==> src/rtl/tree_adder_seq.sv <==
// Sequencer for an external, fully registered adder tree: issues NUM_CHUNKS chunks, tracks them with a tag pipeline, accumulates the tree results.
// Build option: define TREE_ADDER_SEQ_SAT_EN to saturate acc_out instead of wrapping it.
module tree_adder_seq #(
  parameter int TREE_LATENCY = 12,
  parameter int NUM_CHUNKS   = 16,
  parameter int SUM_W        = 20,
  parameter int ACC_W        = 26,
  parameter int OUT_W        = 16
) (
  input  logic                    clk,
  input  logic                    rst_n,
  input  logic                    start,
  output logic                    busy,
  input  logic                    in_valid,
  output logic                    in_ready,
  output logic                    tree_launch,
  input  logic signed [SUM_W-1:0] tree_sum,
  output logic                    out_valid,
  input  logic                    out_ready,
  output logic signed [OUT_W-1:0] acc_out,
  output logic [1:0]              state_dbg
);

  // Handshakes: a transfer happens on a rising edge where valid and ready are both 1;
  // valid never waits on ready, and acc_out holds while out_valid is 1 and out_ready is 0.

  localparam int CNT_W = (NUM_CHUNKS > 1) ? $clog2(NUM_CHUNKS) : 1;

  typedef enum logic [1:0] {
    S_IDLE  = 2'd0,
    S_ISSUE = 2'd1,
    S_DRAIN = 2'd2,
    S_DONE  = 2'd3
  } state_t;

  state_t                   state, state_nx;
  logic [CNT_W-1:0]         cnt;
  logic [TREE_LATENCY-1:0]  tag;
  logic signed [ACC_W-1:0]  acc;
  logic                     last_chunk;

  assign last_chunk = (cnt == CNT_W'(NUM_CHUNKS - 1));

  always_ff @(posedge clk or negedge rst_n) begin
    if (!rst_n) state <= S_IDLE;
    else        state <= state_nx;
  end

  always_comb begin
    state_nx = state;
    case (state)
      S_IDLE:  if (start) state_nx = S_ISSUE;
      S_ISSUE: if (tree_launch && last_chunk) state_nx = S_DRAIN;
      S_DRAIN: if (tag == '0) state_nx = S_DONE;
      S_DONE:  if (out_ready) state_nx = S_IDLE;
      default: state_nx = S_IDLE;
    endcase
  end

  always_comb begin
    busy        = (state != S_IDLE);
    in_ready    = (state == S_ISSUE);
    tree_launch = in_valid & (state == S_ISSUE);
    out_valid   = (state == S_DONE);
    state_dbg   = state;
  end

  // The tag pipeline mirrors the tree: tag[TREE_LATENCY-1] marks a valid tree_sum this cycle.
  always_ff @(posedge clk or negedge rst_n) begin
    if (!rst_n) begin
      cnt <= '0;
      tag <= '0;
      acc <= '0;
    end else begin
      tag <= TREE_LATENCY'({tag, tree_launch});
      if (state == S_IDLE && start) begin
        cnt <= '0;
        acc <= '0;
      end else begin
        if (tree_launch) cnt <= cnt + 1'b1;
        if (tag[TREE_LATENCY-1])
          acc <= acc + {{(ACC_W-SUM_W){tree_sum[SUM_W-1]}}, tree_sum};
      end
    end
  end

`ifdef TREE_ADDER_SEQ_SAT_EN
  localparam logic signed [ACC_W-1:0] SAT_MAX = {{(ACC_W-OUT_W+1){1'b0}}, {(OUT_W-1){1'b1}}};
  localparam logic signed [ACC_W-1:0] SAT_MIN = ~SAT_MAX;

  always_comb begin
    if (acc > SAT_MAX)      acc_out = {1'b0, {(OUT_W-1){1'b1}}};
    else if (acc < SAT_MIN) acc_out = {1'b1, {(OUT_W-1){1'b0}}};
    else                    acc_out = acc[OUT_W-1:0];
  end
`else
  always_comb begin
    acc_out = acc[OUT_W-1:0];
  end
`endif

endmodule

==> config.mk <==
export PLATFORM = ihp-sg13g2
export DESIGN_NAME = tree_adder_seq
export DESIGN_NICKNAME = d
export VERILOG_FILES = /design/src/rtl/tree_adder_seq.sv
export SDC_FILE = /design/constraint.sdc
export NUM_CORES = 1
export LEC_CHECK = 0
export BUFFER_PORTS_ARGS = -buffer_cell sg13g2_buf_2
export CAP_MARGIN = 20
export CORE_ASPECT_RATIO = 0.7
export CORE_MARGIN = 25
export CORE_UTILIZATION = 60
export DETAILED_ROUTE_END_ITERATION = 16
export GPL_TIMING_DRIVEN = 0
export PLACE_DENSITY = 0.87
export SETUP_SLACK_MARGIN = 0.05
export SKIP_CTS_REPAIR_TIMING = 1
export SLEW_MARGIN = 25
export SYNTH_ARGS = -nofsm -noshare
export SYNTH_HDL_FRONTEND = slang
export SYNTH_SLANG_ARGS = --single-unit
==> constraint.sdc <==
create_clock -name clk -period 4.7 [get_ports clk]
set_input_delay 0.94 -clock clk [delete_from_list [all_inputs] [get_ports clk]]
set_output_delay 0.94 -clock clk [all_outputs]
set_load 0.05 [all_outputs]
==> impl_metrics.py, run 1 <==
metrics = {
    "run_status": {
        "status": "finished, final reports clean",
    },
    "sta": {
        "finalHoldViolCount": 0,
        "relSlewSlack": 0.9001,
        "drv_fanout": 0,
        "fin_crit_sh": 0.4952,
        "setup_ws_ps": 2373,
        "min_period_ps": 2327,
        "slew_viol_final": 0,
        "fmax_mhz": 429.7,
        "hold_ws_ps": 207.4,
        "setup_violations": 0,
        "rsz0062_at_grt": "no",
        "worst_pin_slew_ps": 250.4,
        "fin_skew_ps": 6.254,
        "tns_ps": 0,
    },
    "pwr": {
        "seqPwrFrac": 0.456,
        "power_switching_mw": 0.5254,
        "p_comb_frac": 0.441,
        "vdd_drop_max_uv": 1899,
        "power.leakage_nw": 105.5,
        "power_mw": 1.406,
        "power.density_mw_per_mm2": 325.0,
        "intPower_mw": 0.8809,
        "p_clk_frac": 0.103,
        "switching_share": 0.3736,
    },
    "place": {
        "place_congestion": 0.5000,
        "dpl.cell_count": 286,
        "numPortBuffers": 42,
        "post-place-ws_ps": 2172,
        "placed_cell_area_sq_mm": 0.004164,
        "dp_hpwl_microns": 5888,
    },
    "routing": {
        "via_count": 1826,
        "dr.pass1.iters": 4,
        "drt_iter0_drc": 141,
        "vias_per_cell": 6.066,
        "totalWireLength_microns": 7458,
        "antenna_left": 0,
        "drcViolationCount": 0,
        "wl_per_cell_microns": 24.78,
    },
    "clocking": {
        "clkTransAtPathRegs_ps": 40,
        "numCtsBuffers": 9,
        "clk_latency_ps": 230,
        "cts_root_buf": "buf_4",
        "clock-sinks": 34,
        "clockBufferDepth": 2,
        "cts_tree": "done",
        "htree_num_levels": 3,
    },
    "cells_and_area": {
        "nNetsFinal": 322,
        "layout-drive-gt1-share": 0.1927,
        "fin_area_sq_mm": 0.004327,
        "area_growth_pct": 17.08,
        "nFillCells": 265,
        "finalCoreUtilization": 0.7684,
        "fin_cells": 301,
        "antenna_cells": 0,
    },
    "floorplan": {
        "tapCellCount": 0,
        "die_area_sq_mm": 0.01663,
        "initial_core_util": 0.6562,
        "core_sq_mm": 0.005632,
        "num_rows": 16,
        "fp.dieH_microns": 115.7,
        "pin_count": 47,
        "fp.dieW_microns": 143.8,
    },
    "synthesis": {
        "synthesis.nets": 257,
        "synth_area_sq_mm": 0.003696,
        "yosys_warnings": 1,
        "post_synth_inst_count": 232,
        "synth-seq-cells": 34,
        "synth_area_per_cell_sq_um": 15.93,
        "ys_types": 32,
        "seq_area_frac_synth": 0.4507,
    },
    "min_path": {
        "whs_path_depth": 0,
        "min_from": "tag[4]$_DFF_PN0_",
        "min_to": "tag[5]$_DFF_PN0_",
        "hp-class": "reg2reg",
    },
    "setup_path": {
        "cp_max_fo": 6,
        "critPathCaptureType": "primary output",
        "rrSetupSlack_ps": 2900,
        "rr_worst_depth": 12,
        "worstSetupStartpointType": "input pin",
        "crit_required_ps": 3760,
        "critPathKind": "in2out",
        "reg2reg_from": "acc[6]$_DFFE_PN0P_",
        "worstReg2RegEnd": "acc[14]$_DFFE_PN0P_",
        "arrival_ps": 1390,
    },
    "global_route": {
        "grt_pass1_wl_microns": 11920,
        "grt_overflow": 0,
        "antenna_found_initial": 0,
        "grt_start_max_net_pins": 9,
        "grt_usage": 0.06357,
        "grt_pass1_vias": 1920,
    },
    "run": {
        "maxCapViolations": 0,
    },
}
==> cells in the mapped netlist (all sizes together) <==
library cell  number  area share
xor2               9       0.035
mux2               3       0.015
nor4               5       0.015
nor2b              1      0.0025
a21o               6       0.021
a21oi             13       0.033
dfrbpq            34        0.45
or3                2      0.0069
o21ai             20       0.049
buf                7       0.026
nand2b             5       0.012
nand4              4       0.012
inv               10       0.016
mux4               1       0.010
and2              10       0.025
and3               1      0.0034
a221oi             7       0.027
xnor2             15       0.059
nor2              30       0.059
and4               2      0.0079
nor3               6       0.019
or2                4      0.0098
nand3b             5       0.017
nand3              3      0.0074
nand2             25       0.049
a22oi              4       0.012
==> per-layer routing <==
layer,track usage,vias to the layer above,routed length (microns)
Metal1,-,967,-
Metal2,0.1465,800,3614
Metal3,0.1080,59,3525
Metal5,0,-,0
Metal4,0.003209,0,317
==> state kept, by name, summed over array words and instances, names as in the netlist <==
name	flops
acc	16
cnt	4
tag	12
state_dbg	2
==> power by group through the flow <==
stage,Combinational [mW],Clock (mW),Sequential (mW)
floorplan,0.342,0,0.750
global placement,0.588,0,0.644
detailed placement,0.621,0,0.644
CTS,0.624,0.147,0.641
global route,0.681,0.157,0.655
finish,0.621,0.145,0.641
==> cell type report <==
class                      instances  area [sq um]  area share
clock buffer                       9         130.6     0.03019
sequential                        34          1666      0.3849
timing repair buffer              54         468.1      0.1082
inverter                          10         59.88     0.01384
clock inverter                     6         32.66    0.007547
multi-input combinational        181          1874      0.4331
buffer                             7         96.16     0.02222
==> layout by cell type, fill, tap and decap left out, types with 3 or more instances in the layout <==
master / count
nand4_1: 4
xnor2_1: 15
a21oi_1: 12
buf_1: 17
nand2_1: 25
buf_2: 42
nand2b_1: 5
xor2_1: 9
dfrbpq_1: 34
a21o_1: 5
and2_1: 10
nor4_1: 5
nand3_1: 3
nor3_1: 4
buf_4: 10
nand3b_1: 5
a221oi_1: 7
inv_1: 15
or2_1: 4
a22oi_1: 4
nor2_1: 30
mux2_1: 3
o21ai_1: 20
==> worst max-delay path: stages <==
cell,delay [ps]
buf_2,60
and2_1,80
buf_1,130
buf_2,180
==> cells by family after synthesis <==
logic type	share of synthesized area
buf+inv	0.04222
compound gates	0.1428
simple gates	0.2450
flops	0.4507
xor+xnor	0.09426
mux	0.02504
==> worst max-delay path by stage <==
stage / start / endpoint / slack (ps) / cells past startpoint
final: in_valid / tree_launch / 2370 / 4
after global placement: tree_sum[0] / acc[14]$_DFFE_PN0P_ / 2210 / 11
after CTS: in_valid / tree_launch / 2380 / 4
after global routing: tree_sum[0] / acc[12]$_DFFE_PN0P_ / 2270 / 11
after detailed placement: tree_sum[0] / acc[14]$_DFFE_PN0P_ / 2170 / 11
after floorplan: tree_sum[0] / acc[14]$_DFFE_PN0P_ / 2460 / 10
Note: power is estimated with default switching activity, not from simulation.
==> run 2: changes to the inputs <==
Settings changed: CORE_UTILIZATION 60 to 50, PLACE_DENSITY 0.87 to 0.78.
Clock period 4.7 ns to 2.1 ns, I/O delays scaled along.
==> impl_metrics.py, run 2 (same netlist as run 1, synthesis figures left out) <==
metrics = {
    "clocking": {
        "clkTransAtPathRegs_ps": 40,
        "clk_latency_ps": 230,
        "htree_num_levels": 3,
        "cts_tree": "done",
        "clock-sinks": 34,
        "clockBufferDepth": 2,
        "numCtsBuffers": 9,
        "cts_root_buf": "buf_4",
    },
    "routing": {
        "wl_per_cell_microns": 23.60,
        "antenna_left": 0,
        "wl_metal3_microns": 3513,
        "via_count": 1767,
        "totalWireLength_microns": 7104,
        "wl_metal2_microns": 3497,
        "drcViolationCount": 0,
        "dr.pass1.iters": 5,
        "vias_per_cell": 5.870,
        "metal4_wirelength_microns": 93,
        "drt_iter0_drc": 73,
    },
    "cells_and_area": {
        "final_cell_mix": "buf_2, dfrbpq_1, nor2_1, nand2_1, o21ai_1",
        "antenna_cells": 0,
        "top_register": "acc",
        "layout-drive-gt1-share": 0.1927,
        "fin_cells": 301,
        "largest_reg_flops": 16,
        "nNetsFinal": 322,
        "reg_top3": "acc x16, tag x12, cnt x4",
        "layout_commonest_cell": "buf_2",
        "area_growth_pct": 17.08,
        "finalCoreUtilization": 0.6221,
    },
    "global_route": {
        "grt_overflow": 0,
        "grt_pass1_wl_microns": 11570,
        "antenna_found_initial": 0,
        "grt_usage": 0.05599,
        "grt_pass1_vias": 1864,
        "grt_start_max_net_pins": 9,
    },
    "setup_path": {
        "rrSetupSlack_ps": 320,
        "reg2reg_from": "acc[6]$_DFFE_PN0P_",
        "critPathSlowestCell": "dfrbpq_1",
        "critPathCaptureType": "flip-flop",
        "path_common_cell": "a221oi_1",
        "critPathKind": "reg2reg",
        "worstReg2RegEnd": "acc[14]$_DFFE_PN0P_",
        "cp_max_fo": 8,
        "cp_cell_sequence": "buf_16 > buf_1 > nand2_1 > a221oi_1 > nor3_2 > nand2_1 > a221oi_1 > a221oi_1 > a21o_1 > mux2_1 > xor2_1 > nor2_1",
        "worstSetupStartpointType": "flip-flop",
        "arrival_ps": 1890,
        "crit_required_ps": 2200,
        "max_stage_delay_ps": 230,
        "rr_worst_depth": 12,
    },
    "floorplan": {
        "fp.dieW_microns": 152.8,
        "core_sq_mm": 0.006956,
        "fp.dieH_microns": 121.9,
        "num_rows": 18,
        "initial_core_util": 0.5313,
        "tapCellCount": 0,
        "pin_count": 47,
        "die_area_sq_mm": 0.01863,
    },
    "sta": {
        "rsz0062_at_grt": "no",
        "fmax_mhz": 560.5,
        "setup_violations": 0,
        "fin_crit_sh": 0.8497,
        "slew_viol_final": 0,
        "fin_skew_ps": 6.229,
        "hold_ws_ps": 203.3,
        "tns_ps": 0,
        "drv_fanout": 0,
        "relSlewSlack": 0.9061,
        "finalHoldViolCount": 0,
        "worst_pin_slew_ps": 235.5,
        "min_period_ps": 1784,
    },
    "place": {
        "place_congestion": 0.5097,
        "dp_hpwl_microns": 5636,
        "dpl.cell_count": 286,
        "numPortBuffers": 42,
    },
    "min_path": {
        "whs_path_depth": 0,
        "min_from": "tag[7]$_DFF_PN0_",
        "min_to": "tag[8]$_DFF_PN0_",
        "hp-class": "reg2reg",
    },
    "pwr": {
        "vdd_drop_max_uv": 5688,
        "power.density_mw_per_mm2": 723.7,
        "power.leakage_nw": 185.4,
    },
    "run": {
        "maxCapViolations": 0,
    },
    "run_status": {
        "status": "finished, final reports clean",
    },
}
-- run 2: cell counts in the layout (fill, tap and decap cells not counted) --
Identical to the previous run, type by type.
-- run 2: worst max path at each step --
stage,to,depth (start not counted),startpoint,slack [ps]
floorplan,acc[14]$_DFFE_PN0P_,10,tree_sum[0],380
global placement,acc[14]$_DFFE_PN0P_,11,tree_sum[0],110
detailed placement,acc[14]$_DFFE_PN0P_,11,tree_sum[0],120
CTS,acc[14]$_DFFE_PN0P_,12,acc[6]$_DFFE_PN0P_,330
global route,acc[14]$_DFFE_PN0P_,12,acc[6]$_DFFE_PN0P_,210
finish,acc[14]$_DFFE_PN0P_,12,acc[6]$_DFFE_PN0P_,320
-- run 2: cell type report --
cell class	count	area, sq um
Fill cell	385	2629
Clock buffer	9	130.6
Sequential cell	34	1666
Timing Repair Buffer	54	468.1
Inverter	10	59.88
Multi-Input combinational cell	181	1874
Clock inverter	6	32.66
Buffer	7	96.16
-- run 2: through the flow --
stage / total power, mW / worst slack [ps] / instance area, sq um
detailed placement: 2.816 / 117.8 / 4164
finish: 3.132 / 315.7 / 4327
global route: 3.336 / 210.5 / 4327
global placement: 2.763 / 109.6 / 4077
CTS: 3.152 / 331.3 / 4327
floorplan: 2.445 / 377.8 / 3696
-- run 2: critical path: cells and delay by family (launching register included) --
family                    cells  cell delay, ps
xor gates and xnor gates      1             100
buffers and inverters         2             240
muxes                         1             170
DFF                           1             230
and+or+nand+nor               4             320
AOI/OAI and AO/OA             4             620
-- run 2: where the power goes --
group	internal, mW	switching (mW)
sequential	1.26	0.170
combinational	0.543	0.829
clock	0.165	0.162
-- run 2: layer usage --
| layer | global-route usage | part of all wire |
|---|---|---|
| Metal2 | 0.1303 | 0.49 |
| Metal4 | 0 | 0.013 |
| Metal5 | 0 | 0 |
| Metal3 | 0.09790 | 0.49 |
==> run 3: changes to the inputs <==
Clock period 2.1 ns to 1.64 ns, I/O delays scaled along.
==> impl_metrics.py, run 3 (same netlist as run 1, synthesis figures left out) <==
metrics = {
    "global_route": {
        "grt_usage": 0.05572,
        "antenna_found_initial": 0,
        "grt_pass1_vias": 1864,
        "grt_pass1_wl_microns": 11530,
        "grt_start_max_net_pins": 9,
        "grt_overflow": 0,
    },
    "floorplan": {
        "core_sq_mm": 0.006956,
        "fp.dieH_microns": 121.9,
        "fp.dieW_microns": 152.8,
        "pin_count": 47,
        "num_rows": 18,
        "tapCellCount": 0,
        "initial_core_util": 0.5313,
        "die_area_sq_mm": 0.01863,
    },
    "routing": {
        "wl_metal3_microns": 3673,
        "top_layer": "Metal4",
        "antenna_left": 0,
        "drcViolationCount": 0,
        "wl_per_cell_microns": 23.57,
        "drt_iter0_drc": 85,
        "wl_metal2_microns": 3804,
        "via_count": 1894,
        "metal4_wirelength_microns": 205,
        "totalWireLength_microns": 7684,
        "dr.pass1.iters": 4,
        "vias_per_cell": 5.810,
    },
    "min_path": {
        "hp-class": "reg2reg",
    },
    "cells_and_area": {
        "antenna_cells": 0,
        "nFillCells": 357,
        "reg_top3": "acc x16, tag x12, cnt x4",
        "layout_commonest_cell": "buf_2",
        "multiInputGateArea_sq_mm": 0.001901,
        "largest_reg_flops": 16,
        "seq_area_sq_mm": 0.001673,
        "nNetsFinal": 346,
        "top_register": "acc",
        "finalCoreUtilization": 0.6541,
        "final_cell_mix": "buf_2, buf_1, dfrbpq_1, nor2_1, nand2_1",
        "area_growth_pct": 23.12,
        "layout-drive-gt1-share": 0.2178,
    },
    "sta": {
        "setup_ws_ps": -122.1,
        "fin_skew_ps": 4.336,
        "rsz0062_at_grt": "yes",
        "fmax_mhz": 567.5,
        "min_period_ps": 1762,
        "setup_violations": 6,
        "drv_fanout": 0,
        "finalHoldViolCount": 0,
        "relSlewSlack": 0.9022,
        "worst_pin_slew_ps": 245.2,
        "fin_crit_sh": 1.074,
        "slew_viol_final": 0,
    },
    "clocking": {
        "clockBufferDepth": 2,
        "htree_num_levels": 3,
        "cts_root_buf": "buf_4",
        "clk_latency_ps": 230,
        "clkTransAtPathRegs_ps": 40,
        "cts_tree": "done",
        "clock-sinks": 34,
        "numCtsBuffers": 9,
    },
    "pwr": {
        "power.density_mw_per_mm2": 923.4,
        "power.leakage_nw": 176.5,
        "vdd_drop_max_uv": 10070,
        "power_mw": 4.202,
    },
    "setup_path": {
        "crit_required_ps": 1740,
        "worstSetupStartpointType": "flip-flop",
        "cp_max_fo": 5,
        "arrival_ps": 1870,
        "critPathKind": "reg2reg",
        "critPathCaptureType": "flip-flop",
    },
    "run_status": {
        "violations": "negative setup slack",
        "status": "complete, but fails checks",
    },
    "place": {
        "numPortBuffers": 42,
        "dp_hpwl_microns": 5869,
        "post-place-ws_ps": -288.7,
        "place_congestion": 0.5076,
    },
    "run": {
        "maxCapViolations": 0,
    },
}
-- run 3: changes by cell type in the layout (fill, tap and decap cells not counted) --
cell,before,now
buf_1,17,38
buf_2,42,46
dfrbpq_1,34,30
dfrbpq_2,0,4
nor2_1,30,28
nor2_2,0,2
a21oi_1,12,11
a21oi_2,1,2
nand2_1,25,24
nand2_2,0,1
nor4_1,5,4
nor4_2,0,1
-- run 3: stage by stage --
stage	TNS, ps	cells	cell area, sq um	hold slack (ps)
after floorplan	0	232	3703	192.8
after global placement	-1361	274	4084	195.1
after detailed placement	-1620	286	4171	196.9
after CTS	-343.9	302	4342	207.4
after global routing	-1865	326	4551	218.0
final	-257.5	326	4551	206.6
-- run 3: layout make-up --
cell class / count / share of cell area
Clock inverter: 6 / 0.007177
Clock buffer: 10 / 0.03030
Sequential cell: 34 / 0.3676
Buffer: 7 / 0.02113
Timing Repair Buffer: 78 / 0.1427
Inverter: 10 / 0.01316
Multi-Input combinational cell: 181 / 0.4179
-- run 3: final timing paths --
check / from / to / slack (ps) / depth (start not counted)
setup / recovery: acc[0]$_DFFE_PN0P_ / acc[3]$_DFFE_PN0P_ / -120 / 18
hold / removal: tag[3]$_DFF_PN0_ / tag[4]$_DFF_PN0_ / 210 / 0
setup reg to reg: acc[0]$_DFFE_PN0P_ / acc[3]$_DFFE_PN0P_ / -120 / 18
hold reg to reg: tag[3]$_DFF_PN0_ / tag[4]$_DFF_PN0_ / 210 / 0
max in group asynchronous: rst_n / acc[14]$_DFFE_PN0P_ / 800 / 3
min in group asynchronous: rst_n / tag[2]$_DFF_PN0_ / 280 / 1
-- run 3: worst max-delay path, cell delays in order (launching register included) --
cell      delay (ps)
dfrbpq_2         210
a21oi_2           60
o21ai_1          140
buf_1            110
buf_1             70
buf_1             70
buf_1             70
buf_1             60
buf_1             60
buf_1             70
buf_1             70
buf_1             60
buf_1             60
buf_2             70
buf_1             60
a21oi_1           70
xor2_1           120
or3_1            140
a21oi_1           70
-- run 3: power by group --
part	switching, mW	internal (mW)	total [mW]
clock	0.199	0.218	0.417
combinational	1.14	0.801	1.94
sequential	0.216	1.63	1.84
-- run 3: metal layers --
metal,GRT usage,vias to the layer above
Metal1,-,1020
Metal2,0.1262,826
Metal3,0.09994,48
Metal4,0,0
Metal5,0,-
